### config.mk
export PLATFORM = asap7
export DESIGN_NAME = regfile_wr_arbiter_flat
export DESIGN_NICKNAME = d
export VERILOG_FILES = /design/src/rtl/regfile_wr_arbiter_pkg.sv /design/src/rtl/regfile_wr_arbiter_if.sv /design/src/rtl/regfile_wr_arbiter_rr_picker.sv /design/src/rtl/regfile_wr_arbiter.sv /design/src/flat_wrapper.sv
export SDC_FILE = /design/constraint.sdc
export NUM_CORES = 1
export LEC_CHECK = 0
export BUFFER_PORTS_ARGS = -buffer_cell BUFx4_ASAP7_75t_R
export CELL_PAD_IN_SITES_DETAIL_PLACEMENT = 1
export CELL_PAD_IN_SITES_GLOBAL_PLACEMENT = 2
export CORE_AREA = 1 1 15.8 16
export CORNER = TC
export DETAILED_ROUTE_END_ITERATION = 10
export DIE_AREA = 0 0 16.8 17
export PLACE_DENSITY = 0.89
export SYNTH_ARGS = -nofsm -noshare
export SYNTH_HDL_FRONTEND = slang
export SYNTH_SLANG_ARGS = --single-unit
export TNS_END_PERCENT = 100
### constraint.sdc
# times in ps, capacitances in fF
create_clock -name clk -period 220 [get_ports clk]
set_input_delay 22 -clock clk [delete_from_list [all_inputs] [get_ports clk]]
set_output_delay 22 -clock clk [all_outputs]
set_load 0.5 [all_outputs]
### src/rtl/regfile_wr_arbiter_pkg.sv
// Shared constants and request record for the register-file write-port arbiter.
package regfile_arb_pkg;
  localparam int NREQ_MAX = 4;
  localparam int AW       = 5;
  localparam int DW       = 64;
  localparam logic [AW-1:0] ZR_IDX = 5'd31;

  typedef struct packed {
    logic [AW-1:0] addr;
    logic [DW-1:0] data;
  } wb_req_t;
endpackage

### src/rtl/regfile_wr_arbiter_if.sv
// Write-back requester bundle: per-requester valid/ready plus destination and data.
interface regfile_wr_arbiter_if #(
  parameter int NREQ = 2,
  parameter int AW   = 5,
  parameter int DW   = 64
);
  logic [NREQ-1:0]         req_valid;
  logic [NREQ-1:0]         req_ready;
  logic [NREQ-1:0][AW-1:0] req_addr;
  logic [NREQ-1:0][DW-1:0] req_data;

  modport master (output req_valid, req_addr, req_data, input req_ready);
  modport slave  (input req_valid, req_addr, req_data, output req_ready);
endinterface

### src/rtl/regfile_wr_arbiter_rr_picker.sv
// Round-robin picker: first valid requester at or above ptr, wrapping modulo NREQ.
module rr_picker #(
  parameter int NREQ = 2,
  parameter int PW   = $clog2(NREQ)
) (
  input  logic [NREQ-1:0] valid,
  input  logic [PW-1:0]   ptr,
  output logic [NREQ-1:0] grant,
  output logic [PW-1:0]   idx,
  output logic            any
);
  logic [PW-1:0] j;

  always_comb begin
    grant = '0;
    idx   = '0;
    any   = 1'b0;
    j     = '0;
    for (int k = 0; k < NREQ; k++) begin
      j = PW'((int'(ptr) + k) % NREQ);
      if (!any && valid[j]) begin
        any      = 1'b1;
        grant[j] = 1'b1;
        idx      = j;
      end
    end
  end
endmodule

### src/rtl/regfile_wr_arbiter.sv
// Round-robin arbiter for the single regfile write port, with registered we3/wa3/wd3.
// Optional pending-write scoreboard (busy1/busy2) built when REGFILE_ARB_SCOREBOARD_EN is defined.
module regfile_wr_arbiter
  import regfile_arb_pkg::ZR_IDX;
#(
  parameter int NREQ = 2,
  parameter int DW   = 64,
  parameter int AW   = 5,
  parameter int ZR   = int'(ZR_IDX)
) (
  input  logic                  clk,
  input  logic                  reset_n,
  input  logic                  stall,
  regfile_wr_arbiter_if.slave   req,
  output logic                  we3,
  output logic [AW-1:0]         wa3,
  output logic [DW-1:0]         wd3,
  input  logic                  sb_set,
  input  logic [AW-1:0]         sb_addr,
  input  logic [AW-1:0]         ra1,
  input  logic [AW-1:0]         ra2,
  output logic                  busy1,
  output logic                  busy2
);
  localparam int PW = $clog2(NREQ);
  localparam logic [AW-1:0] ZR_A = AW'(ZR);

  logic [PW-1:0]   rr_ptr;
  logic [NREQ-1:0] pick_grant;
  logic [PW-1:0]   win_idx;
  logic            pick_any;
  logic            accept;

  rr_picker #(.NREQ(NREQ), .PW(PW)) u_pick (
    .valid (req.req_valid),
    .ptr   (rr_ptr),
    .grant (pick_grant),
    .idx   (win_idx),
    .any   (pick_any)
  );

  // Grants are suppressed in reset and stall so no handshake completes then.
  assign accept        = pick_any && !stall && reset_n;
  assign req.req_ready = accept ? pick_grant : '0;

  always_ff @(posedge clk) begin
    if (!reset_n) begin
      rr_ptr <= '0;
      we3    <= 1'b0;
      wa3    <= '0;
      wd3    <= '0;
    end else if (accept) begin
      rr_ptr <= (win_idx == PW'(NREQ-1)) ? '0 : win_idx + 1'b1;
      wa3    <= req.req_addr[win_idx];
      wd3    <= req.req_data[win_idx];
      we3    <= (req.req_addr[win_idx] != ZR_A);
    end else begin
      we3    <= 1'b0;
    end
  end

`ifdef REGFILE_ARB_SCOREBOARD_EN
  localparam int NREG = 1 << AW;
  logic [NREG-1:0] pending, pending_nxt;

  // Clear for the retiring write first so a same-edge set on that register wins.
  always_comb begin
    pending_nxt = pending;
    if (we3)
      pending_nxt[wa3] = 1'b0;
    if (sb_set && sb_addr != ZR_A)
      pending_nxt[sb_addr] = 1'b1;
  end

  always_ff @(posedge clk) begin
    if (!reset_n) pending <= '0;
    else          pending <= pending_nxt;
  end

  assign busy1 = pending[ra1] && (ra1 != ZR_A);
  assign busy2 = pending[ra2] && (ra2 != ZR_A);
`else
  logic unused_sb;
  assign unused_sb = ^{sb_set, sb_addr, ra1, ra2};
  assign busy1     = 1'b0;
  assign busy2     = 1'b0;
`endif
endmodule

### src/flat_wrapper.sv
// flat-port wrapper written by rule: the top's interface ports become plain ports
module regfile_wr_arbiter_flat import regfile_arb_pkg::ZR_IDX;
#(
  parameter int NREQ = 2,
  parameter int DW   = 64,
  parameter int AW   = 5,
  parameter int ZR   = int'(ZR_IDX)
)
  (clk, reset_n, stall, we3, wa3, wd3, sb_set, sb_addr, ra1, ra2, busy1, busy2, req_req_valid, req_req_addr, req_req_data, req_req_ready);
  regfile_wr_arbiter_if #(.NREQ(NREQ), .AW(AW), .DW(DW)) req_i ();
  input  logic clk;
  input  logic reset_n;
  input  logic stall;
  output logic we3;
  output logic [AW-1:0] wa3;
  output logic [DW-1:0] wd3;
  input  logic sb_set;
  input  logic [AW-1:0] sb_addr;
  input  logic [AW-1:0] ra1;
  input  logic [AW-1:0] ra2;
  output logic busy1;
  output logic busy2;
  input wire logic [$bits(req_i.req_valid)-1:0] req_req_valid;
  input wire logic [$bits(req_i.req_addr)-1:0] req_req_addr;
  input wire logic [$bits(req_i.req_data)-1:0] req_req_data;
  output wire logic [$bits(req_i.req_ready)-1:0] req_req_ready;
  assign req_i.req_valid = req_req_valid;
  assign req_i.req_addr = req_req_addr;
  assign req_i.req_data = req_req_data;
  assign req_req_ready = req_i.req_ready;
  regfile_wr_arbiter #(.NREQ(NREQ), .DW(DW), .AW(AW), .ZR(ZR)) u_core (.clk(clk), .reset_n(reset_n), .stall(stall), .req(req_i), .we3(we3), .wa3(wa3), .wd3(wd3), .sb_set(sb_set), .sb_addr(sb_addr), .ra1(ra1), .ra2(ra2), .busy1(busy1), .busy2(busy2));
endmodule
# After elaboration in Yosys (flattened, before gate mapping)

Index checks and enable logic that the tools add are counted.

Bits of input ports: 159
Flip-flop bits (word level): 71

Add/subtract/negate cells: 2
Muxes and demuxes: 20
$lt $le $gt $ge: 5
Reduce and logical (&&, ||, !) cells: 8
Equal/unequal tests: 1
Bitwise gates (word level): 1

Operator list:

| cell                                                | count |
|---|---|
| two-way mux 64 bit                                  | 2 |
| two-way mux 1 bit                                   | 11 |
| two-way mux 5 bit                                   | 2 |
| < comparator 1 x 2 -> 1 bit (second input constant) | 3 |
| two-way mux 2 bit                                   | 3 |
| logical AND 1 bit                                   | 5 |
| != test 5 bit (second input constant)               | 1 |
| adder 1 bit (second input constant)                 | 2 |
| demux 1 bit (select 1 bit)                          | 2 |
| >= comparator 1 bit (second input constant)         | 2 |
| logical NOT 1 bit                                   | 2 |
| OR 2 bit                                            | 1 |
| AND reduction 2 bit                                 | 1 |

# Depth between registers and ports, before layout

Gate-level depths: netlist of the first run.

Depth after elaboration: 9
Depth in mapped cells: 8

# By module

From an unflattened synthesis of the first run, not the netlist that was laid out.

Cell total of the unflattened synthesis: 483
Area, all modules: 55.273 µm²

Modules (own cells, without submodules):

| module             | seq. area each (µm²) | cells each | times used | area an instance (µm²) |
|---|---|---|---|---|
| regfile_wr_arbiter | 20.704               | 478        | 1          | 54.806 |
| rr_picker          | 0.000                | 5          | 1          | 0.467 |

# Worst setup path before layout of the first run

OpenSTA, ideal clock, no wires.

Path kind: register to register
From: reg u_core.rr_ptr
To: reg u_core.wd3[12]
Path slack: 9.3 ps
Arrival time: 190.6 ps
Cell stages (with the launch flop): 6
Period minus slack after synthesis: 210.7 ps
Setup time: 20.1 ps
Cell sequence: DFFHQNx1 -> NAND2x1 -> NAND2x1 -> BUFx2 -> AO21x1 -> OA211x2

Word-level cells in the longest chain between the ends: 8
Elaborated cells on any way between the ends: 15
Those cells by class: add/sub (1); mux (10); reduce/logical (4)

RTL lines:

| item                                                                                       | line                                               | text |
|---|---|---|
| from (decl)                                                                                | regfile_wr_arbiter.sv:28                           | `logic [PW-1:0] rr_ptr;` |
| from (signal assigned)                                                                     | regfile_wr_arbiter.sv:53                           | `rr_ptr <= (win_idx == PW'(NREQ-1)) ? '0 : win_idx + 1'b1;` |
| two-way mux 1 bit (not written as such) (2 in a row)                                       | regfile_wr_arbiter_rr_picker.sv:21                 | `if (!any && valid[j]) begin` |
| two-way mux 1 bit                                                                          | regfile_wr_arbiter_rr_picker.sv:21                 |  |
| logical NOT 1 bit                                                                          | regfile_wr_arbiter_rr_picker.sv:21                 |  |
| logical AND 1 bit                                                                          | regfile_wr_arbiter_rr_picker.sv:21                 |  |
| two-way mux 1 bit                                                                          | regfile_wr_arbiter_rr_picker.sv:21                 |  |
| two-way mux 64 bit (not written as such) or logical AND 1 bit (tied branches) (2 in a row) | regfile_wr_arbiter.sv:55, regfile_wr_arbiter.sv:43 |  |
| to (signal assigned)                                                                       | regfile_wr_arbiter.sv:55                           | `wd3 <= req.req_data[win_idx];` |
| to (decl)                                                                                  | regfile_wr_arbiter.sv:17                           | `output logic [DW-1:0] wd3,` |

Several ways; a longest one is shown, not always the timed one. The select of a mux whose other input is x is not followed.
A chain may end at the register's enable or synchronous reset.

# Worst setup path after layout of the first run

From: reg u_core.rr_ptr
To: reg u_core.wd3[37]

Same word-level chain as after synthesis.

==> results.toml, run 1 <==
[run_status]
outcome = "finished with violations"
violations = "setup timing"

[sta]
holdWs_ps = 4.77
rsz0062_at_grt = "yes"
post-route-period-util_pct = 117
drv_slew = 0
finalWorstSetupSlack_ps = -36.5
finClkSkew_ps = 3.06
hold_viol = 0
max_freq_ghz = 3.90
setup_viol = 71
slew_headroom_pct = 60.4
fin_crit_ps = 257
worst_pin_slew_ps = 127

[grt]
grt.m2_usage_pct = 14.3
grt.total_usage_pct = 7.24
grt_pass1_vias = 5391
gr-total-overflow = 0
grt_start_max_net_pins = 73
grt_pass1_wl_um = 2620
grt_use_m3_pct = 14.1
m4_usage_pct = 4.36
top_usage_layer = "M2"

[die]
dieArea_um2 = 286
row_count = 55
io_pins = 233
die_x_um = 16.8
fp.coreArea_um2 = 219
die_y_um = 17
start_util_pct = 25.6

[synth]
synth_top_area_share_pct = 37.0
ys_ff_latch = 71
yosysTopAreaCell = "DFFHQNx1"
synth_area_um2 = 56.0
seq_area_frac_synth_pct = 37.0
synthDistinctLibCells = 18
synth_warnings = 1
syn_area_per_cell_um2 = 0.116
synthCells = 483
synth.area.top_cells = "DFFHQNx1 (37%), OA211x2 (14%), NAND2x1 (11%)"

[detailed_routing]
via_count = 5127
routed_via_density = 6.37
drc_errors = 0
drtIter0Drc = 87
routed_wl_um = 1760
dr.pass1.iters = 4
ant_nets = 0
wl_per_cell_um = 2.19

[pwr]
p_clk_share_pct = 26.2
internal_power_uw = 723
power_frac_seq_pct = 43.9
power_density_nw_per_um2 = 11800
vdd_ir_drop_max_uv = 2680
switching_power_uw = 258
leakagePower_nw = 81.5
swShare_pct = 26.3
pwr-share-comb_pct = 29.9

[worst_setup_path]
crit_family = "buffers and inverters"
r2r_end = "u_core.wd3[37]$_SDFFE_PN0P_"
crit_slowest_cell = "DFFHQNx1"
cp_common_cell = "BUFx6f"
required_ps = 271
worst-path-buf-inv = 4
r2r_slack_ps = -37
endpoint_kind = "register"
cp_cell_sequence = "NAND2x2 > BUFx3 > BUFx6f > NAND2x2 > BUFx6f > BUFx6f > AO21x1 > OA211x2"
crit_path_start_kind = "register"
critical_path_arrival_ps = 308
r2r_start = "u_core.rr_ptr$_SDFFE_PN0P_"
crit_type = "reg -> reg"
cp_max_fo = 8
reg2regPathDepth = 8
cpPeakStageDelay_ps = 65

[placement]
hpwl_um = 1290
gp_congestion = 0.543
io_buffer_count = 214

[hold_path]
hp-start = "req_req_addr[8]"
hold_path_depth = 3
hold_path.class = "in -> reg"
whs_endpoint = "u_core.we3$_SDFF_PN0_"

[run]
max-cap-violations = 0

[cts]
root_buffer = "BUFx4"
cts_tree = "built"
cts.sinks = 71
h-tree-depth = 3
clk_latency_ps = 62
cts_buffer_depth = 2
clkSlewWorstSetupHoldPaths_ps = 24
numCtsBuffers = 9

[cells_and_area]
drive_above_1_share_pct = 47.9
layout_common_cells = "BUFx4 (222), INVx1 (73), AND3x1 (71), DFFHQNx1 (71), NAND2x1 (70)"
area_growth_pct = 48.2
final_common_cell = "BUFx4"
diodes = 0
nets = 850
postLayoutCoreUtil_pct = 37.9
==> state kept, by name, indices dropped and copies added, names as in the netlist <==
| name | flops |
|---|---|
| u_core.we3 | 1 |
| u_core.wd3 | 64 |
| u_core.wa3 | 5 |
| u_core.rr_ptr | 1 |
==> layout make-up <==
| cell class | count | area [um2] |
|---|---|---|
| Sequential cell | 71 | 20.7 |
| Multi-Input combinational cell | 290 | 27.7 |
| Fill cell | 1345 | 136 |
| Tie cell | 2 | 0.0875 |
| Tap cell | 110 | 3.21 |
| Clock buffer | 13 | 1.47 |
| Inverter | 73 | 3.19 |
| Clock inverter | 2 | 0.146 |
| Timing Repair Buffer | 244 | 26.5 |
==> metal layers <==
layer | wire length (um) | vias to the layer above
M7 | 0 | -
M6 | 0 | 0
M5 | 105 | 0
M4 | 200 | 122
M3 | 818 | 337
M2 | 634 | 2636
M1 | - | 2032
==> how the worst max path moves through the flow <==
| stage | start | endpoint | slack [ps] | cells past startpoint |
|---|---|---|---|---|
| floorplan | u_core.rr_ptr$_SDFFE_PN0P_ | u_core.wd3[12]$_SDFFE_PN0P_ | 9 | 5 |
| global placement | u_core.rr_ptr$_SDFFE_PN0P_ | req_req_ready[1] | -3 | 5 |
| detailed placement | u_core.rr_ptr$_SDFFE_PN0P_ | req_req_ready[1] | -4 | 5 |
| CTS | u_core.rr_ptr$_SDFFE_PN0P_ | req_req_ready[1] | -36 | 5 |
| global route | u_core.rr_ptr$_SDFFE_PN0P_ | u_core.wd3[37]$_SDFFE_PN0P_ | -47 | 8 |
| finish | u_core.rr_ptr$_SDFFE_PN0P_ | u_core.wd3[37]$_SDFFE_PN0P_ | -37 | 8 |
==> power groups by stage <==
| stage | registers, mW | clock network (mW) | logic, mW |
|---|---|---|---|
| floorplan | 0.444 | 0 | 0.153 |
| global placement | 0.446 | 0 | 0.274 |
| detailed placement | 0.446 | 0 | 0.278 |
| CTS | 0.431 | 0.262 | 0.285 |
| global route | 0.432 | 0.279 | 0.308 |
| finish | 0.431 | 0.257 | 0.293 |
==> what timing repair did <==
item	in CTS	in global routing
resized for setup	13	18
hold buffers	0	1
pin swaps	3	15
hold endpoints to repair	0	1
endpoints found under the setup margin	7	71
setup buffers	2	5
gates cloned	2	5
==> cells by family (layout without fill, tap and decap cells) <==
logic type,after synthesis,after routing,share of synthesized area [%]
compound gates,140,140,25.6
buf+inv,121,332,13.8
flops,71,71,37.0
other cells,1,2,0.0781
simple gates,150,150,23.5
==> worst min-delay path: stages <==
cell	delay [ps]
BUFx4	20
AND4x1	30
AOI211x1	11
==> stage by stage <==
stage,area (um2),TNS (ps),setup slack [ps],total power [mW],std cells
after floorplan,56.0,0,9.34,0.597,484
after global placement,78.9,-2.53,-2.53,0.720,777
after detailed placement,78.9,-3.76,-3.76,0.724,777
after CTS,81.5,-525,-35.6,0.979,796
after global routing,83.0,-2476,-46.7,1.02,805
final,83.0,-1793,-36.5,0.981,805
==> cell usage after synthesis <==
cell and count:
BUFx6f 1, NAND2x1 72, OA211x2 69, BUFx12f 4, AND5x1 1, TIELOx1 1, AND4x1 2, AND3x1 71
OA21x2 1, AND2x2 2, AO21x1 69, BUFx2 30, OR3x1 1, DFFHQNx1 71, NOR2x1 1, AOI211x1 1
BUFx3 13, INVx1 73
Power figures use the tool's default switching activity.
==> run 2, diff against run 1 <==
Settings changed: ABC_AREA set to 1, CORE_AREA 1 1 15.8 16 to 1 1 15.9 16.1, DIE_AREA 0 0 16.8 17 to 0 0 16.9 17.1.
Clock period 220 ps to 290 ps, I/O delays scaled along.
==> results.toml, run 2 <==
[worst_setup_path]
critical_path_arrival_ps = 238
endpoint_kind = "output pin"
crit_slowest_cell = "DFFHQNx1"
crit_type = "reg -> out"
worst-path-buf-inv = 2
crit_family = "flip-flops"
cp_cell_sequence = "NAND2x2 > NAND2x2 > BUFx16f > AND2x4 > BUFx4"
required_ps = 261
cp_max_fo = 4
cpPeakStageDelay_ps = 63
crit_path_start_kind = "register"
cp_common_cell = "NAND2x2"
worst-path-stages = 5
reg2regPathDepth = 7

[cts]
cts.sinks = 71
cts_tree = "built"
cts_buffer_depth = 2
numCtsBuffers = 9
h-tree-depth = 3
clk_latency_ps = 63
clkSlewWorstSetupHoldPaths_ps = 23
root_buffer = "BUFx4"

[sta]
fin_setup_tns_ps = 0
max_freq_ghz = 3.74
rsz0062_at_grt = "no"
post-route-period-util_pct = 92.1
hold_viol = 0
finalWorstSetupSlack_ps = 22.8
setup_viol = 0
fin_crit_ps = 267
slew_headroom_pct = 57.5
drv_slew = 0
worst_pin_slew_ps = 136
holdWs_ps = 8.59
finClkSkew_ps = 3.73

[cells_and_area]
postLayoutCoreUtil_pct = 41.1
drive_above_1_share_pct = 51.3
regMostFlops = "u_core.wd3"
final_common_cell = "BUFx4"
area_growth_pct = 54.4
largest_reg_flops = 64
diodes = 0
fin_cells = 876
reg_top3 = "u_core.wd3: 64 flops, u_core.wa3: 5 flops"
layout_common_cells = "BUFx4 (223), INVx1 (78), DFFHQNx1 (71)"
postLayoutCellArea_um2 = 90.6
nets = 921

[synth]
synthTopCellsByCount = "INVx1 (79), DFFHQNx1 (71), AOI21x1 (70), NAND2x1 (69), OAI21x1 (68)"
synth-simple-area-share_pct = 13.0
ys_ff_latch = 71
seq_area_frac_synth_pct = 35.3
synth_warnings = 1
synth_xor_area_share_pct = 0
synth_comb_area_leader = "compound AO/OA/AOI/OAI gates"
synthFlopType = "DFFHQNx1"
synth_area_um2 = 58.6
synthDistinctLibCells = 19
synth_top_area_share_pct = 35.3
yosysTopAreaCell = "DFFHQNx1"
synth_most_common_cell = "INVx1"
synth_compound_area_share_pct = 39.8
synthCells = 482
async_flop_share_pct = 0
synth.area.top_cells = "DFFHQNx1 (35%), AOI21x1 (14%), OAI21x1 (14%)"
syn_area_per_cell_um2 = 0.122
synthAdderAreaFrac_pct = 0

[detailed_routing]
via_count = 5185
drc_errors = 0
routed_via_density = 5.92
drtIter0Drc = 30
routed_wl_um = 1760
ant_nets = 0
dr.pass1.iters = 2
wl_per_cell_um = 2.01

[pwr]
power_frac_seq_pct = 39.6
internal_power_uw = 581
swShare_pct = 26.7
pwr-share-comb_pct = 27.9
p_clk_share_pct = 32.4
leakagePower_nw = 90.0
power_density_nw_per_um2 = 8750
power_uw = 792
switching_power_uw = 211
vdd_ir_drop_max_uv = 3020

[die]
io_pins = 233
die_y_um = 17.1
die_x_um = 16.9
fp.coreArea_um2 = 221
dieArea_um2 = 289
start_util_pct = 26.6
row_count = 55

[run]
max-cap-violations = 0

[grt]
grt_pass1_wl_um = 2790
grt_start_max_net_pins = 38
gr-total-overflow = 0
grt.total_usage_pct = 7.55
grt_pass1_vias = 5527

[placement]
gp_congestion = 0.528
pre_cts_slack_ps = 21.5
placed_cells = 785
io_buffer_count = 214
placed_area_um2 = 82.2
hpwl_um = 1320

[hold_path]
hold_path.class = "in -> reg"
hold_path_depth = 3

[run_status]
outcome = "completed"
==> run 2: cell types whose count changed in the layout (fill, tap and decap cells not counted), sizes merged, moves of 62 or more <==
cell   previous run  this run
OA21              1        65
AND3             71         0
OA211            69         0
OAI21             0        68
AO21             69         7
AOI21             0        70
==> run 2: worst reg2reg max path, stage delays in order, from the launching register on <==
cell,delay [ps]
DFFHQNx1,63
NAND2x2,23
NAND2x2,17
BUFx3,29
INVx4,12
BUFx3,42
OAI21x1,29
AOI21x1,14
==> run 2: what timing repair did <==
item / 4_1_cts / 5_1_grt
endpoints found under the hold margin: 67 / 0
gates resized for setup: 3 / 1
pin swaps: 2 / 2
setup endpoints to repair: 2 / 1
cloned: 1 / 1
setup buffers: 3 / 4
hold buffers: 67 / 0
==> run 2: cells by family after synthesis <==
kind of cell / after synthesis
and+or+nand+nor: 82
AOI/OAI and AO/OA: 210
DFF: 71
other: 1
buffers and inverters: 118
==> run 2: layout make-up <==
type                            count  area, um2
Multi-Input combinational cell    292       31.0
Sequential cell                    71       20.7
Tie cell                            2     0.0875
Fill cell                        1430        130
Tap cell                          110       3.21
Timing Repair Buffer              305       29.6
Inverter                           81       3.65
Clock inverter                      2      0.175
Clock buffer                       13       2.11
==> run 2: path summary, 6_finish.rpt <==
check,slack (ps),startpoint,endpoint
setup / recovery,23,u_core.rr_ptr$_SDFFE_PN0P_,req_req_ready[0]
hold / removal,9,reset_n,u_core.rr_ptr$_SDFFE_PN0P_
setup reg to reg,46,u_core.rr_ptr$_SDFFE_PN0P_,u_core.wd3[16]$_SDFFE_PN0P_
hold reg to reg,67,u_core.wa3[1]$_SDFFE_PN0P_,u_core.wa3[1]$_SDFFE_PN0P_
==> run 2: per-layer routing <==
metal	global-route usage (%)	vias to the layer above	wire length, um
M5	3.18	0	103
M4	3.17	134	148
M7	0	-	0
M1	-	2101	-
M6	0	0	0
M2	15.0	2649	651
M3	15.5	301	855
==> run 2: power by group through the flow <==
stage               combinational (mW)  clock [mW]  sequential [mW]
finish                           0.221       0.257            0.314
global placement                 0.199           0            0.326
CTS                              0.221       0.262            0.314
detailed placement               0.201           0            0.326
floorplan                        0.111           0            0.326
global route                     0.233       0.273            0.314
==> run 3, diff against run 2 <==
Settings changed: CAP_MARGIN set to 40, GPL_TIMING_DRIVEN set to 0.
==> results.toml, run 3 (synthesis results as in run 2) <==
[die]
dieArea_um2 = 289
start_util_pct = 26.6
die_y_um = 17.1
io_pins = 233
row_count = 55
die_x_um = 16.9
fp.coreArea_um2 = 221

[worst_setup_path]
crit_family = "flip-flops"
cpPeakStageDelay_ps = 67
worst-path-buf-inv = 2
cp_cell_sequence = "NAND2x2 > NAND2x2 > BUFx6f > AND2x2 > BUFx4"
critical_path_arrival_ps = 245
required_ps = 261
crit_path_start_kind = "register"
crit_slowest_cell = "DFFHQNx1"
endpoint_kind = "output pin"
cp_common_cell = "NAND2x2"
crit_type = "reg -> out"
cp_max_fo = 10

[cts]
h-tree-depth = 3
numCtsBuffers = 9
clk_latency_ps = 63
root_buffer = "BUFx4"
cts.sinks = 71
clkSlewWorstSetupHoldPaths_ps = 24
cts_tree = "built"
cts_buffer_depth = 2

[placement]
io_buffer_count = 213
pre_cts_slack_ps = 24.1
placed_area_um2 = 83.6
gp_congestion = 0.527
hpwl_um = 1440

[cells_and_area]
final_common_cell = "BUFx4"
nets = 937
layout_common_cells = "BUFx4 (222), BUFx2 (93), INVx1 (79)"
drive_above_1_share_pct = 52.2
fill_cells = 1438
reg_top3 = "u_core.wd3: 64 flops, u_core.wa3: 5 flops"
diodes = 0
postLayoutCellArea_um2 = 91.2
regMostFlops = "u_core.wd3"
largest_reg_flops = 64
postLayoutCoreUtil_pct = 41.4
area_growth_pct = 55.5

[pwr]
power_density_nw_per_um2 = 8700
leakagePower_nw = 90.1
vdd_ir_drop_max_uv = 2600

[run]
max-cap-violations = 0

[run_status]
outcome = "completed"

[detailed_routing]
drtIter0Drc = 30
drc_errors = 0
via_count = 5166
wl_per_cell_um = 1.99
routed_wl_um = 1780
routed_via_density = 5.79
dr.pass1.iters = 3
ant_nets = 0

[sta]
rsz0062_at_grt = "no"
drv_slew = 0
hold_viol = 0
post-route-period-util_pct = 94.5
finClkSkew_ps = 3.62
slew_headroom_pct = 79.4
fin_crit_ps = 274
max_freq_ghz = 3.65
finalWorstSetupSlack_ps = 15.9
worst_pin_slew_ps = 66.0
holdWs_ps = 5.33
setup_viol = 0
fin_setup_tns_ps = 0

[grt]
grt_start_max_net_pins = 13
grt_pass1_wl_um = 2820
grt_pass1_vias = 5568
gr-total-overflow = 0
grt.total_usage_pct = 7.70

[hold_path]
hold_path.class = "in -> reg"
[run 3: cell types whose count changed in the layout (fill, tap and decap cells not counted), sizes merged]
cell,delta
BUF,+16
[run 3: power by group]
part | total, mW | internal, mW | switching (mW)
registers | 0.314 | 0.309 | 0.00477
logic | 0.222 | 0.124 | 0.0983
clock network | 0.257 | 0.148 | 0.109
[run 3: final cells by class]
type	count	area, um2	area share, %
Buffer	37	3.35	3.68
Clock buffer	13	2.11	2.32
Clock inverter	2	0.175	0.192
Inverter	81	3.60	3.95
Multi-Input combinational cell	292	31.0	34.0
Sequential cell	71	20.7	22.7
Tap cell	110	3.21	3.52
Tie cell	2	0.0875	0.0959
Timing Repair Buffer	284	27.0	29.6
[run 3: what timing repair did]
action,4_1_cts,5_1_grt
setup buffers,3,1
endpoints found under the hold margin,67,0
pin swaps,2,0
setup endpoints to repair,2,1
hold buffers,67,0
cloned,0,0
gates resized for setup,2,0
[run 3: per-layer routing]
layer	up-vias	wire [um]	global-route usage (%)
M1	2133	-	-
M2	2614	643	14.9
M3	283	851	15.7
M4	136	152	3.27
M5	0	131	3.82
M6	0	0	0
M7	-	0	0
[run 3: final timing paths]
path | cells after the start | endpoint | slack, ps | startpoint
max reg2reg | 7 | u_core.wd3[55]$_SDFFE_PN0P_ | 52 | u_core.rr_ptr$_SDFFE_PN0P_
min reg2reg | 2 | u_core.wa3[2]$_SDFFE_PN0P_ | 68 | u_core.wa3[2]$_SDFFE_PN0P_
min | 4 | u_core.wa3[0]$_SDFFE_PN0P_ | 5 | req_req_valid[1]
max | 5 | req_req_ready[0] | 16 | u_core.rr_ptr$_SDFFE_PN0P_
[run 3: worst register-to-register path: cells and delay by family (launching register included)]
family                 cells  stage delay, ps
and+or+nand+nor            2              39
DFF                        1              68
buffers and inverters      2              60
AOI/OAI and AO/OA          3              57
[run 3: metrics by stage]
stage                     cells  power [mW]
after floorplan             483       0.436
after global placement      806       0.531
after detailed placement    806       0.534
after CTS                   891       0.801
after global routing        892       0.820
final                       892       0.794
